### config.mk
export PLATFORM = asap7
export DESIGN_NAME = link_arbiter
export DESIGN_NICKNAME = d
export VERILOG_FILES = /design/src/rtl/link_arbiter.sv
export SDC_FILE = /design/constraint.sdc
export NUM_CORES = 1
export LEC_CHECK = 0
export BUFFER_PORTS_ARGS = -buffer_cell BUFx2_ASAP7_75t_R
export CORE_MARGIN = 1
export CORE_UTILIZATION = 58
export CORNER = TC
export CTS_CLUSTER_DIAMETER = 8
export CTS_CLUSTER_SIZE = 40
export DETAILED_ROUTE_END_ITERATION = 16
export HOLD_SLACK_MARGIN = 10.0
export PLACE_DENSITY = 0.86
export SLEW_MARGIN = 20
export SYNTH_ARGS = -nofsm -noshare
export SYNTH_HDL_FRONTEND = slang
export SYNTH_SLANG_ARGS = --single-unit
### constraint.sdc
# times in ps, capacitances in fF
create_clock -name clk -period 395 [get_ports clk]
set_input_delay 79 -clock clk [delete_from_list [all_inputs] [get_ports clk]]
set_output_delay 79 -clock clk [all_outputs]
set_load 2 [all_outputs]
### src/rtl/link_arbiter.sv
// link_arbiter: four-requester arbiter driving a single interconnect link.
// Each grant runs START (1 cycle), HOLD (HOLD_CYCLES cycles) and GAP (1 cycle).
// GAP re-arbitrates, so back-to-back transfers need no IDLE cycle between them.
// Arbitration is round-robin by default. Defining LINK_ARB_FIXED_PRIO_EN
// selects fixed priority (lowest index wins) with identical timing.
// HOLD_CYCLES legal range: 1..15.
module link_arbiter #(
   parameter int unsigned HOLD_CYCLES = 2
) (
   input  logic       clk,
   input  logic       rst_n,
   input  logic [3:0] req,
   output logic [3:0] gnt,
   output logic [1:0] gnt_id,
   output logic       start,
   output logic       link_active,
   output logic       done
);

   typedef enum logic [1:0] {
      S_IDLE  = 2'd0,
      S_START = 2'd1,
      S_HOLD  = 2'd2,
      S_GAP   = 2'd3
   } state_t;

   localparam logic [3:0] HOLD_LOAD = 4'(HOLD_CYCLES - 1);

   state_t     r_state;
   state_t     w_next;
   logic [3:0] r_gnt;
   logic [1:0] r_gnt_id;
   logic [3:0] r_cnt;
   logic [1:0] w_base;
   logic       w_hit;
   logic [1:0] w_idx;
   logic       w_hold_last;

   assign gnt         = r_gnt;
   assign gnt_id      = r_gnt_id;
   assign w_hold_last = (r_state == S_HOLD) && (r_cnt == 4'd0);

`ifdef LINK_ARB_FIXED_PRIO_EN
   // Fixed priority: the search always starts at requester 0.
   assign w_base = 2'd0;
`else
   logic [1:0] r_ptr;

   // Round-robin pointer moves past the winner as the transfer enters GAP,
   // so the re-arbitration in GAP already sees the advanced pointer.
   always_ff @(posedge clk) begin
      if (!rst_n)
         r_ptr <= 2'd0;
      else if (w_hold_last)
         r_ptr <= r_gnt_id + 2'd1;
   end

   assign w_base = r_ptr;
`endif

   // Find the first asserted request at or after w_base, wrapping 3 -> 0.
   always_comb begin
      logic [1:0] v_cand;
      // NOTE: every combinational output gets a default first so no path
      // leaves it unassigned, which would otherwise infer a latch.
      w_hit  = 1'b0;
      w_idx  = 2'd0;
      v_cand = 2'd0;
      // Scan from the farthest offset down so the nearest hit wins last.
      for (int i = 3; i >= 0; i--) begin
         v_cand = w_base + 2'(i);
         if (req[v_cand]) begin
            w_hit = 1'b1;
            w_idx = v_cand;
         end
      end
   end

   // State register.
   always_ff @(posedge clk) begin
      // NOTE: sequential state uses non-blocking assignments so every flop
      // samples pre-edge values, independent of statement order.
      if (!rst_n)
         r_state <= S_IDLE;
      else
         r_state <= w_next;
   end

   // Next-state logic and state-decoded link handshake outputs.
   always_comb begin
      w_next      = r_state;
      start       = 1'b0;
      link_active = 1'b0;
      done        = 1'b0;
      case (r_state)
         S_IDLE: begin
            if (w_hit)
               w_next = S_START;
         end
         S_START: begin
            start       = 1'b1;
            link_active = 1'b1;
            w_next      = S_HOLD;
         end
         S_HOLD: begin
            link_active = 1'b1;
            if (r_cnt == 4'd0)
               w_next = S_GAP;
         end
         S_GAP: begin
            done   = 1'b1;
            w_next = w_hit ? S_START : S_IDLE;
         end
         default: w_next = S_IDLE;
      endcase
   end

   // Grant, grant index and hold counter. req is only looked at in IDLE/GAP.
   always_ff @(posedge clk) begin
      if (!rst_n) begin
         r_gnt    <= 4'd0;
         r_gnt_id <= 2'd0;
         r_cnt    <= 4'd0;
      end else begin
         case (r_state)
            S_IDLE, S_GAP: begin
               if (w_hit) begin
                  r_gnt    <= 4'b0001 << w_idx;
                  r_gnt_id <= w_idx;
               end else begin
                  r_gnt    <= 4'd0;
               end
            end
            S_START: r_cnt <= HOLD_LOAD;
            S_HOLD: begin
               if (r_cnt == 4'd0)
                  r_gnt <= 4'd0;
               else
                  r_cnt <= r_cnt - 4'd1;
            end
            default: r_gnt <= 4'd0;
         endcase
      end
   end

endmodule

==> flow_metrics.py, run 1 <==
metrics = {
    "timing": {
        "worst_pin_slew_ps": 66.2,
        "period_share": 0.724,
        "report.final.slew_viol_count": 0,
        "setup_viol": 0,
        "hold_viol_final": 0,
        "setup_ws_ps": 109,
        "clock-skew-final_ps": 2.59,
        "rsz0062_at_grt": "false",
        "fmaxAchievable_mhz": 3500,
        "final.setup.tns_ps": 0,
        "period_needed_ps": 286,
        "slew_headroom": 0.793,
    },
    "drt": {
        "finalWirelength_um": 175,
        "firstDrtPassIters": 2,
        "ant_nets": 0,
        "viasPerCell": 6.37,
        "drt_iter0_markers": 29,
        "vias": 835,
        "drt-wirelength-per-cell_um": 1.34,
        "post-route-drc-count": 0,
    },
    "clock_tree": {
        "cts_resized": 0,
        "clock-sinks": 14,
        "insertion_delay_ps": 41,
        "cts_buffers": 3,
        "path_clk_slew_ps": 23,
        "root_buffer": "BUFx2",
        "h-tree-depth": 1,
        "hold_buffers": 0,
        "cts_buffer_depth": 2,
        "cts_tree": "built",
        "cts_setup_buffers": 0,
    },
    "floorplan": {
        "ios": 15,
        "rows": 15,
        "core_area_um2": 17.3,
        "dieArea_um2": 39.9,
        "die_y_um": 6.32,
        "die_x_um": 6.32,
        "start_util": 0.626,
    },
    "synthesis": {
        "ys_seq_area_frac": 0.377,
        "synth_commonest_cells": "INVx1 (17), DFFHQNx1 (14), OA21x2 (6)",
        "syn_area_per_cell_um2": 0.126,
        "synth_area_um2": 10.8,
        "netlist.area_leader.share": 0.377,
        "synth.distinct_cells": 26,
        "postSynthRegisterBits": 14,
        "async_flop_share": 0,
        "yosysMostFrequentCell": "INVx1",
        "synth_warnings": 1,
        "postSynthCellCount": 86,
        "synthTopCellsByArea": "DFFHQNx1 (38%), INVx1 (6.9%), OA21x2 (5.7%), AO33x2 (5.4%), OA211x2 (5.4%)",
        "yosys.area.top_type": "DFFHQNx1",
        "syn_nets": 92,
        "synth_top_flop_cell": "DFFHQNx1",
    },
    "cells_and_area": {
        "nets": 109,
        "final_util": 0.736,
        "diodes": 0,
        "stdcell_area_um2": 12.7,
        "synthToLayoutAreaGrowth_pct": 17.5,
        "drive_gt1_frac": 0.436,
    },
    "worst_hold_path": {
        "min_path_type": "reg2reg",
        "min-delay-start": "r_cnt[3]",
    },
    "status": {
        "outcome": "finished, final reports clean",
    },
    "critical_path": {
        "rr_startpoint": "r_state[0]",
        "cp.required_ps": 316,
        "crit_type": "reg2out",
        "worstPathMaxFanout": 5,
        "critPathLaunchType": "flip-flop",
        "cp.arrival_ps": 207,
        "path_delay_family": "flip-flops",
        "crit_chain": "INVx2 -> NAND2x1 -> NAND2x1 -> BUFx2",
        "slowest_stage": "DFFHQNx1",
        "cp-end-kind": "output port",
        "crit_buf_inv": 2,
        "startpoint": "r_state[1]",
        "crit_path_frequent_cell": "NAND2x1",
        "slowest_delay_ps": 79,
    },
    "grt": {
        "grt_pass1_wl_um": 302,
        "grt_start_max_net_pins": 16,
        "grt_usage": 0.0575,
        "grt-ovfl-total": 0,
        "grt_pass1_vias": 752,
    },
    "pwr": {
        "power_leakage_nw": 10.6,
        "power.density_nw_per_um2": 9350,
        "peakVddDrop_uv": 2570,
    },
    "place": {
        "dp_slack_ps": 151,
        "dp_hpwl_um": 137,
        "portBuffers": 14,
        "gp_congestion": 0.476,
        "placed_area_um2": 12.5,
    },
    "job": {
        "max_cap_violations": 0,
    },
}
==> cells by family after synthesis <==
logic type / count (synthesis) / synth area share
DFF: 14 / 0.377
and+or+nand+nor: 25 / 0.233
AOI/OAI and AO/OA: 25 / 0.275
buffers and inverters: 21 / 0.0997
xor gates and xnor gates: 1 / 0.0148
==> state kept, by name (all words and copies together) (netlist names) <==
signal / count
gnt: 4
gnt_id: 2
r_state: 2
r_ptr: 2
r_cnt: 4
==> per-stage QoR <==
step / total power [mW] / hold slack (ps) / instances
final: 0.119 / 63.6 / 131
after CTS: 0.119 / 63.1 / 131
after floorplan: 0.0932 / 61.2 / 86
after global routing: 0.123 / 66.0 / 131
after global placement: 0.100 / 63.2 / 128
after detailed placement: 0.101 / 62.8 / 128
==> power by group <==
| group | switching [mW] | internal (mW) |
|---|---|---|
| combinational | 0.0210 | 0.0204 |
| clock | 0.0120 | 0.00787 |
| sequential | 0.00692 | 0.0506 |
==> tightest hold or removal path, cell delays in order (launching register included) <==
cell	delay (ps)
DFFHQNx1	53
INVx1	11
AND4x1	16
==> layout make-up <==
type / count / area [µm²]
sequential: 14 / 4.08
tap: 30 / 0.875
fill: 100 / 4.56
timing repair buffer: 14 / 1.02
clock buffer: 3 / 0.219
multi-input combinational: 51 / 5.66
inverter: 19 / 0.860
==> placed cells by master (no fill, tap or decap) <==
cell type  synthesis  routed
OA21x2             6       6
OA211x2            5       5
AOI221x1           1       1
OA22x2             1       1
AND5x1             1       1
OR4x1              1       1
DFFHQNx1          14      14
INVx1             17      17
INVx2              2       2
BUFx2              1      17
OAI21x1            1       1
AND2x4             1       1
AOI21x1            2       2
AO33x2             4       4
OR3x1              1       1
NAND2x1            5       5
AO221x1            1       1
NAND2x2            1       1
AND4x1             4       4
NOR2x1             4       4
AND3x4             1       1
AND2x2             5       5
AND3x1             1       1
XOR2x2             1       1
AO21x1             4       4
==> layer usage <==
metal  routed length [µm]  share of wire  vias up  global-route usage
M2                     68           0.39      442               0.128
M6                      0              0        0                   0
M3                     78           0.45       51               0.101
M5                      7          0.040        0              0.0285
M1                      -              -      330                   -
M4                     20           0.11       12              0.0268
M7                      0              0        -                   0
==> path summary, 6_finish.rpt <==
check                 to  slack, ps  cells past startpoint
max reg2reg       gnt[2]        169                      5
max          link_active        109                      4
min             r_cnt[3]         64                      2
min reg2reg     r_cnt[3]         64                      2
No activity file was read; power rests on OpenSTA's default activity.
==> inputs of run 2 (changes only) <==
- ABC_AREA: default -> 1
- CORE_UTILIZATION: 58 -> 52
- PLACE_DENSITY: 0.86 -> 0.8
- clock period: 395 -> 249 ps (I/O delays scaled with it)
==> run 2 against run 1 <==
Worst hold slack worse by 31 ps. Clock power up 110%. The flow now finishes with violations (setup timing). Critical path type is now reg2reg. Critical path depth up 6. Non-clock buffer count up 23.
==> flow_metrics.py, run 2 <==
metrics = {
    "synthesis": {
        "synth_area_um2": 15.5,
        "syn_area_per_cell_um2": 0.117,
        "synth_warnings": 1,
        "synthXorXnorAreaFrac": 0.0320,
        "postSynthCellCount": 132,
        "ys_seq_area_frac": 0.263,
        "async_flop_share": 0,
        "yosysMostFrequentCell": "INVx1",
        "synthAdderAreaFrac": 0,
        "syn_nets": 138,
        "synth_comb_area_leader": "simple AND/OR/NAND/NOR gates",
        "synthSimpleGateAreaFrac": 0.405,
        "synth.distinct_cells": 24,
        "synthTopCellsByArea": "DFFHQNx1 (26%), NAND2x1 (9.6%), NOR2x1 (9.0%), NOR2x2 (8.5%), AOI21x1 (8.3%)",
        "synth_compound_gate_area_share": 0.201,
        "synth_top_flop_cell": "DFFHQNx1",
        "synth_commonest_cells": "INVx1 (23), NAND2x1 (17), NOR2x1 (16)",
        "postSynthRegisterBits": 14,
        "yosys.area.top_type": "DFFHQNx1",
        "netlist.area_leader.share": 0.263,
    },
    "grt": {
        "grt_pass1_wl_um": 466,
        "grt-ovfl-total": 0,
        "grt_usage": 0.0623,
        "grt_start_max_net_pins": 9,
        "grt_pass1_vias": 1112,
    },
    "job": {
        "max_cap_violations": 0,
    },
    "floorplan": {
        "start_util": 0.559,
        "rows": 19,
        "die_y_um": 7.46,
        "dieArea_um2": 55.6,
        "ios": 15,
        "core_area_um2": 27.7,
        "die_x_um": 7.46,
    },
    "drt": {
        "drt_iter0_markers": 29,
        "vias": 1153,
        "viasPerCell": 5.52,
        "finalWirelength_um": 294,
        "drt-wirelength-per-cell_um": 1.41,
        "post-route-drc-count": 0,
        "ant_nets": 0,
        "firstDrtPassIters": 2,
    },
    "place": {
        "placed_area_um2": 18.4,
        "portBuffers": 14,
        "gp_congestion": 0.484,
        "dp_hpwl_um": 210,
    },
    "timing": {
        "period_share": 1.11,
        "clock-skew-final_ps": 3.41,
        "fmaxAchievable_mhz": 3620,
        "setup_viol": 7,
        "rsz0062_at_grt": "true",
        "worst_pin_slew_ps": 82.1,
        "hold-worst-slack_ps": 32.3,
        "report.final.slew_viol_count": 0,
        "hold_viol_final": 0,
        "period_needed_ps": 277,
        "slew_headroom": 0.743,
        "final.setup.tns_ps": -163,
        "setup_ws_ps": -27.6,
    },
    "critical_path": {
        "cp.required_ps": 278,
        "crit_type": "reg2reg",
        "critPathLaunchType": "flip-flop",
        "cp-end-kind": "flip-flop",
        "worstPathMaxFanout": 5,
        "cp.arrival_ps": 306,
    },
    "cells_and_area": {
        "synthToLayoutAreaGrowth_pct": 30.0,
        "diodes": 0,
        "drive_gt1_frac": 0.468,
        "nets": 178,
        "layout_common_cells": "INVx1 (21), BUFx3 (20), BUFx2 (16), NAND2x1 (15)",
        "stdcell_area_um2": 20.1,
        "final_util": 0.727,
        "mostFrequentLayoutCell": "INVx1",
    },
    "clock_tree": {
        "hold_buffers": 0,
        "clock-sinks": 14,
        "insertion_delay_ps": 43,
        "cts_buffer_depth": 2,
        "cts_buffers": 3,
        "h-tree-depth": 1,
        "path_clk_slew_ps": 28,
        "root_buffer": "BUFx2",
        "cts_tree": "built",
    },
    "status": {
        "outcome": "finished with violations",
        "violations": "setup timing",
    },
    "pwr": {
        "peakVddDrop_uv": 8820,
        "power_leakage_nw": 18.0,
        "power.density_nw_per_um2": 22500,
    },
    "worst_hold_path": {
        "min_path_type": "in2reg",
    },
}
-- run 2: routing by layer --
| metal | vias to the layer above | global-route usage | routed length, µm |
|---|---|---|---|
| M6 | 0 | 0 | 0 |
| M4 | 13 | 0.0210 | 17 |
| M2 | 618 | 0.134 | 112 |
| M3 | 40 | 0.128 | 154 |
| M5 | 0 | 0.0192 | 10 |
| M1 | 482 | - | - |
| M7 | - | 0 | 0 |
-- run 2: kinds of logic after synthesis --
kind of cell           Yosys count
AO/OA/AOI/OAI                   28
XOR/XNOR                         3
buffers and inverters           28
flip-flops                      14
AND/OR/NAND/NOR                 59
-- run 2: report_power, final --
group | internal, mW | switching (mW) | total, mW | leakage (nW)
clock | 0.0197 | 0.0227 | 0.0424 | 0.341
sequential | 0.0965 | 0.0145 | 0.111 | 3.13
combinational | 0.140 | 0.160 | 0.300 | 14.5
total | 0.256 | 0.197 | 0.453 | 18.0
-- run 2: what timing repair did --
item | CTS | global route
gates resized for setup | 3 | 4
cloned | 1 | 0
pin swaps | 12 | 10
setup buffers | 3 | 8
setup endpoints to repair | 8 | 9
-- run 2: final cells by class --
cell class	count	area [µm²]
tap	38	1.11
timing repair buffer	37	3.28
sequential	14	4.08
multi-input combinational	90	10.1
inverter	26	1.22
fill	143	7.55
clock buffer	4	0.335
-- run 2: critical path, cell delays in order (launching register included) --
cell      delay (ps)
DFFHQNx1          75
BUFx6f            31
XNOR2x2           40
OAI21x1           10
NAND2x1           12
OAI21x1           18
BUFx3             22
NAND2x1            9
AOI21x1           18
NAND2x1           13
AOI21x1           13
-- run 2: stage by stage --
step | std cells | setup WS (ps) | power (mW)
after global routing | 209 | -35.8 | 0.469
after global placement | 193 | -21.2 | 0.363
final | 209 | -27.6 | 0.453
after floorplan | 132 | -13.0 | 0.317
after detailed placement | 193 | -25.3 | 0.366
after CTS | 201 | -26.4 | 0.421
-- run 2: worst paths after layout --
path | depth (start not counted) | to | start | slack (ps)
worst max-delay path | 10 | gnt[1] | r_ptr[0] | -28
worst min-delay path | 2 | r_cnt[2] | rst_n | 32
worst max register to register | 10 | gnt[1] | r_ptr[0] | -28
worst min register to register | 3 | gnt[0] | gnt[0] | 69
==> inputs of run 3 (changes only) <==
==> constraint.sdc (replaced) <==
# times in ps, capacitances in fF
create_clock -name clk -period 249 [get_ports clk]
set_input_delay 49.8 -clock clk [delete_from_list [all_inputs] [get_ports clk]]
set_output_delay 49.8 -clock clk [all_outputs]
set_load 10 [all_outputs]
==> run 3 against run 2 <==
The run still ends with setup timing unresolved. Fmax is 1.7% higher. Highest routed layer unchanged. Via count down 6.1%. Core utilization down 2.6 points. Critical path type unchanged. Total power rose by 1.5%. Non-clock buffer count down 5. Design area shrank 3.6%. Die area is the same. Critical path depth down 1. Register-to-register slack improved by 5 ps. Critical endpoint is now gnt_id[1]. Global-route usage fell by 0.26 points. Sequential power about the same.
==> flow_metrics.py, run 3 (same netlist as run 2, synthesis figures left out) <==
metrics = {
    "drt": {
        "firstDrtPassIters": 3,
        "finalWirelength_um": 248,
        "post-route-drc-count": 0,
        "drt_iter0_markers": 10,
        "vias": 1083,
        "viasPerCell": 5.33,
        "ant_nets": 0,
        "drt-wirelength-per-cell_um": 1.22,
    },
    "clock_tree": {
        "clock-sinks": 14,
        "h-tree-depth": 1,
        "cts_tree": "built",
        "insertion_delay_ps": 42,
        "path_clk_slew_ps": 24,
        "cts_buffers": 3,
        "cts_buffer_depth": 2,
        "hold_buffers": 0,
        "root_buffer": "BUFx2",
    },
    "floorplan": {
        "dieArea_um2": 55.6,
        "ios": 15,
        "rows": 19,
        "start_util": 0.559,
        "die_x_um": 7.46,
        "core_area_um2": 27.7,
        "die_y_um": 7.46,
    },
    "worst_hold_path": {
        "min-delay-start": "rst_n",
        "hold_depth": 2,
        "min_path_type": "in2reg",
    },
    "place": {
        "dp_cells": 196,
        "portBuffers": 14,
        "gp_congestion": 0.469,
        "dp_hpwl_um": 213,
    },
    "cells_and_area": {
        "drive_gt1_frac": 0.442,
        "layout_common_cells": "INVx1 (21), BUFx3 (17), BUFx2 (16), NOR2x1 (15), NAND2x1 (15)",
        "final_cells": 203,
        "mostFrequentLayoutCell": "INVx1",
        "diodes": 0,
        "synthToLayoutAreaGrowth_pct": 25.3,
        "nets": 173,
    },
    "grt": {
        "grt_pass1_wl_um": 449,
        "grt_pass1_vias": 1168,
        "grt-ovfl-total": 0,
        "grt_start_max_net_pins": 9,
        "grt_usage": 0.0597,
    },
    "critical_path": {
        "crit_type": "reg2reg",
        "cp.arrival_ps": 305,
        "cp.required_ps": 282,
        "rr_startpoint": "r_ptr[0]",
        "slowest_stage": "DFFHQNx1",
        "worstPathMaxFanout": 5,
        "startpoint": "r_ptr[0]",
        "crit_path_frequent_cell": "NOR2x2",
        "critPathLaunchType": "flip-flop",
        "slowest_delay_ps": 75,
        "cp-end-kind": "flip-flop",
        "reg2reg_depth": 9,
        "crit_chain": "BUFx6f -> NAND2x2 -> AOI21x1 -> NOR2x2 -> NAND2x2 -> NOR2x2 -> NOR2x2 -> OA21x2 -> OA21x2",
    },
    "timing": {
        "period_needed_ps": 272,
        "slew_headroom": 0.741,
        "setup_viol": 8,
        "setup_ws_ps": -23.0,
        "period_share": 1.09,
        "rsz0062_at_grt": "true",
        "worst_pin_slew_ps": 83.0,
        "clock-skew-final_ps": 2.80,
        "final.setup.tns_ps": -127,
        "report.final.slew_viol_count": 0,
        "fmaxAchievable_mhz": 3680,
        "hold_viol_final": 0,
    },
    "status": {
        "violations": "setup timing",
        "outcome": "finished with violations",
    },
    "pwr": {
        "power.density_nw_per_um2": 23700,
        "finalPower_uw": 460,
        "power_leakage_nw": 16.8,
        "peakVddDrop_uv": 11100,
    },
    "job": {
        "max_cap_violations": 0,
    },
}
-- run 3: changes by cell type in the layout (fill, tap and decap cells not counted), sizes merged --
cell,change
BUF,-6
-- run 3: repair_timing --
item / 4_1_cts / 5_1_grt
gates cloned: 1 / 0
endpoints found under the setup margin: 8 / 8
pin swaps: 8 / 3
resized for setup: 4 / 0
setup buffers: 0 / 3
-- run 3: final timing paths --
kind | endpoint | slack [ps]
worst min-delay path | r_cnt[2] | 36
worst min register to register | gnt[2] | 70
worst max-delay path | gnt_id[1] | -23
worst max register to register | gnt_id[1] | -23
-- run 3: area by class of cell --
type / instances / area [µm²]
Multi-Input combinational cell: 90 / 10.1
Fill cell: 155 / 8.28
Sequential cell: 14 / 4.08
Timing Repair Buffer: 32 / 2.73
Inverter: 26 / 1.22
Tap cell: 38 / 1.11
Clock buffer: 3 / 0.219
-- run 3: power by group --
group / switching [mW] / internal, mW / total, mW
combinational: 0.194 / 0.125 / 0.319
sequential: 0.0123 / 0.0966 / 0.109
clock: 0.0198 / 0.0125 / 0.0323
total: 0.226 / 0.234 / 0.460
-- run 3: critical path, delay by kind of cell, from the launching register on --
kind	cells	cell delay [ps]
AOI/OAI and AO/OA	3	67
buffers and inverters	1	31
DFF	1	75
and+or+nand+nor	5	87
-- run 3: through the flow --
stage	instance area, µm²	util	setup slack (ps)	hold slack, ps
3_5_place_dp	18.8	0.678	-22.7	69.9
4_1_cts	19.2	0.692	-22.7	35.0
2_1_floorplan	15.7	-	-14.0	68.4
5_1_grt	19.4	0.701	-31.3	34.7
3_3_place_gp	18.8	0.678	-19.8	69.1
6_report	19.4	0.701	-23.0	36.2
-- run 3: metal layers --
metal,GRT usage,wire [µm],vias to the layer above
M2,0.114,95,562
M7,0,0,-
M4,0.0261,15,12
M1,-,-,471
M6,0,0,0
M3,0.130,127,38
M5,0.0185,10,0
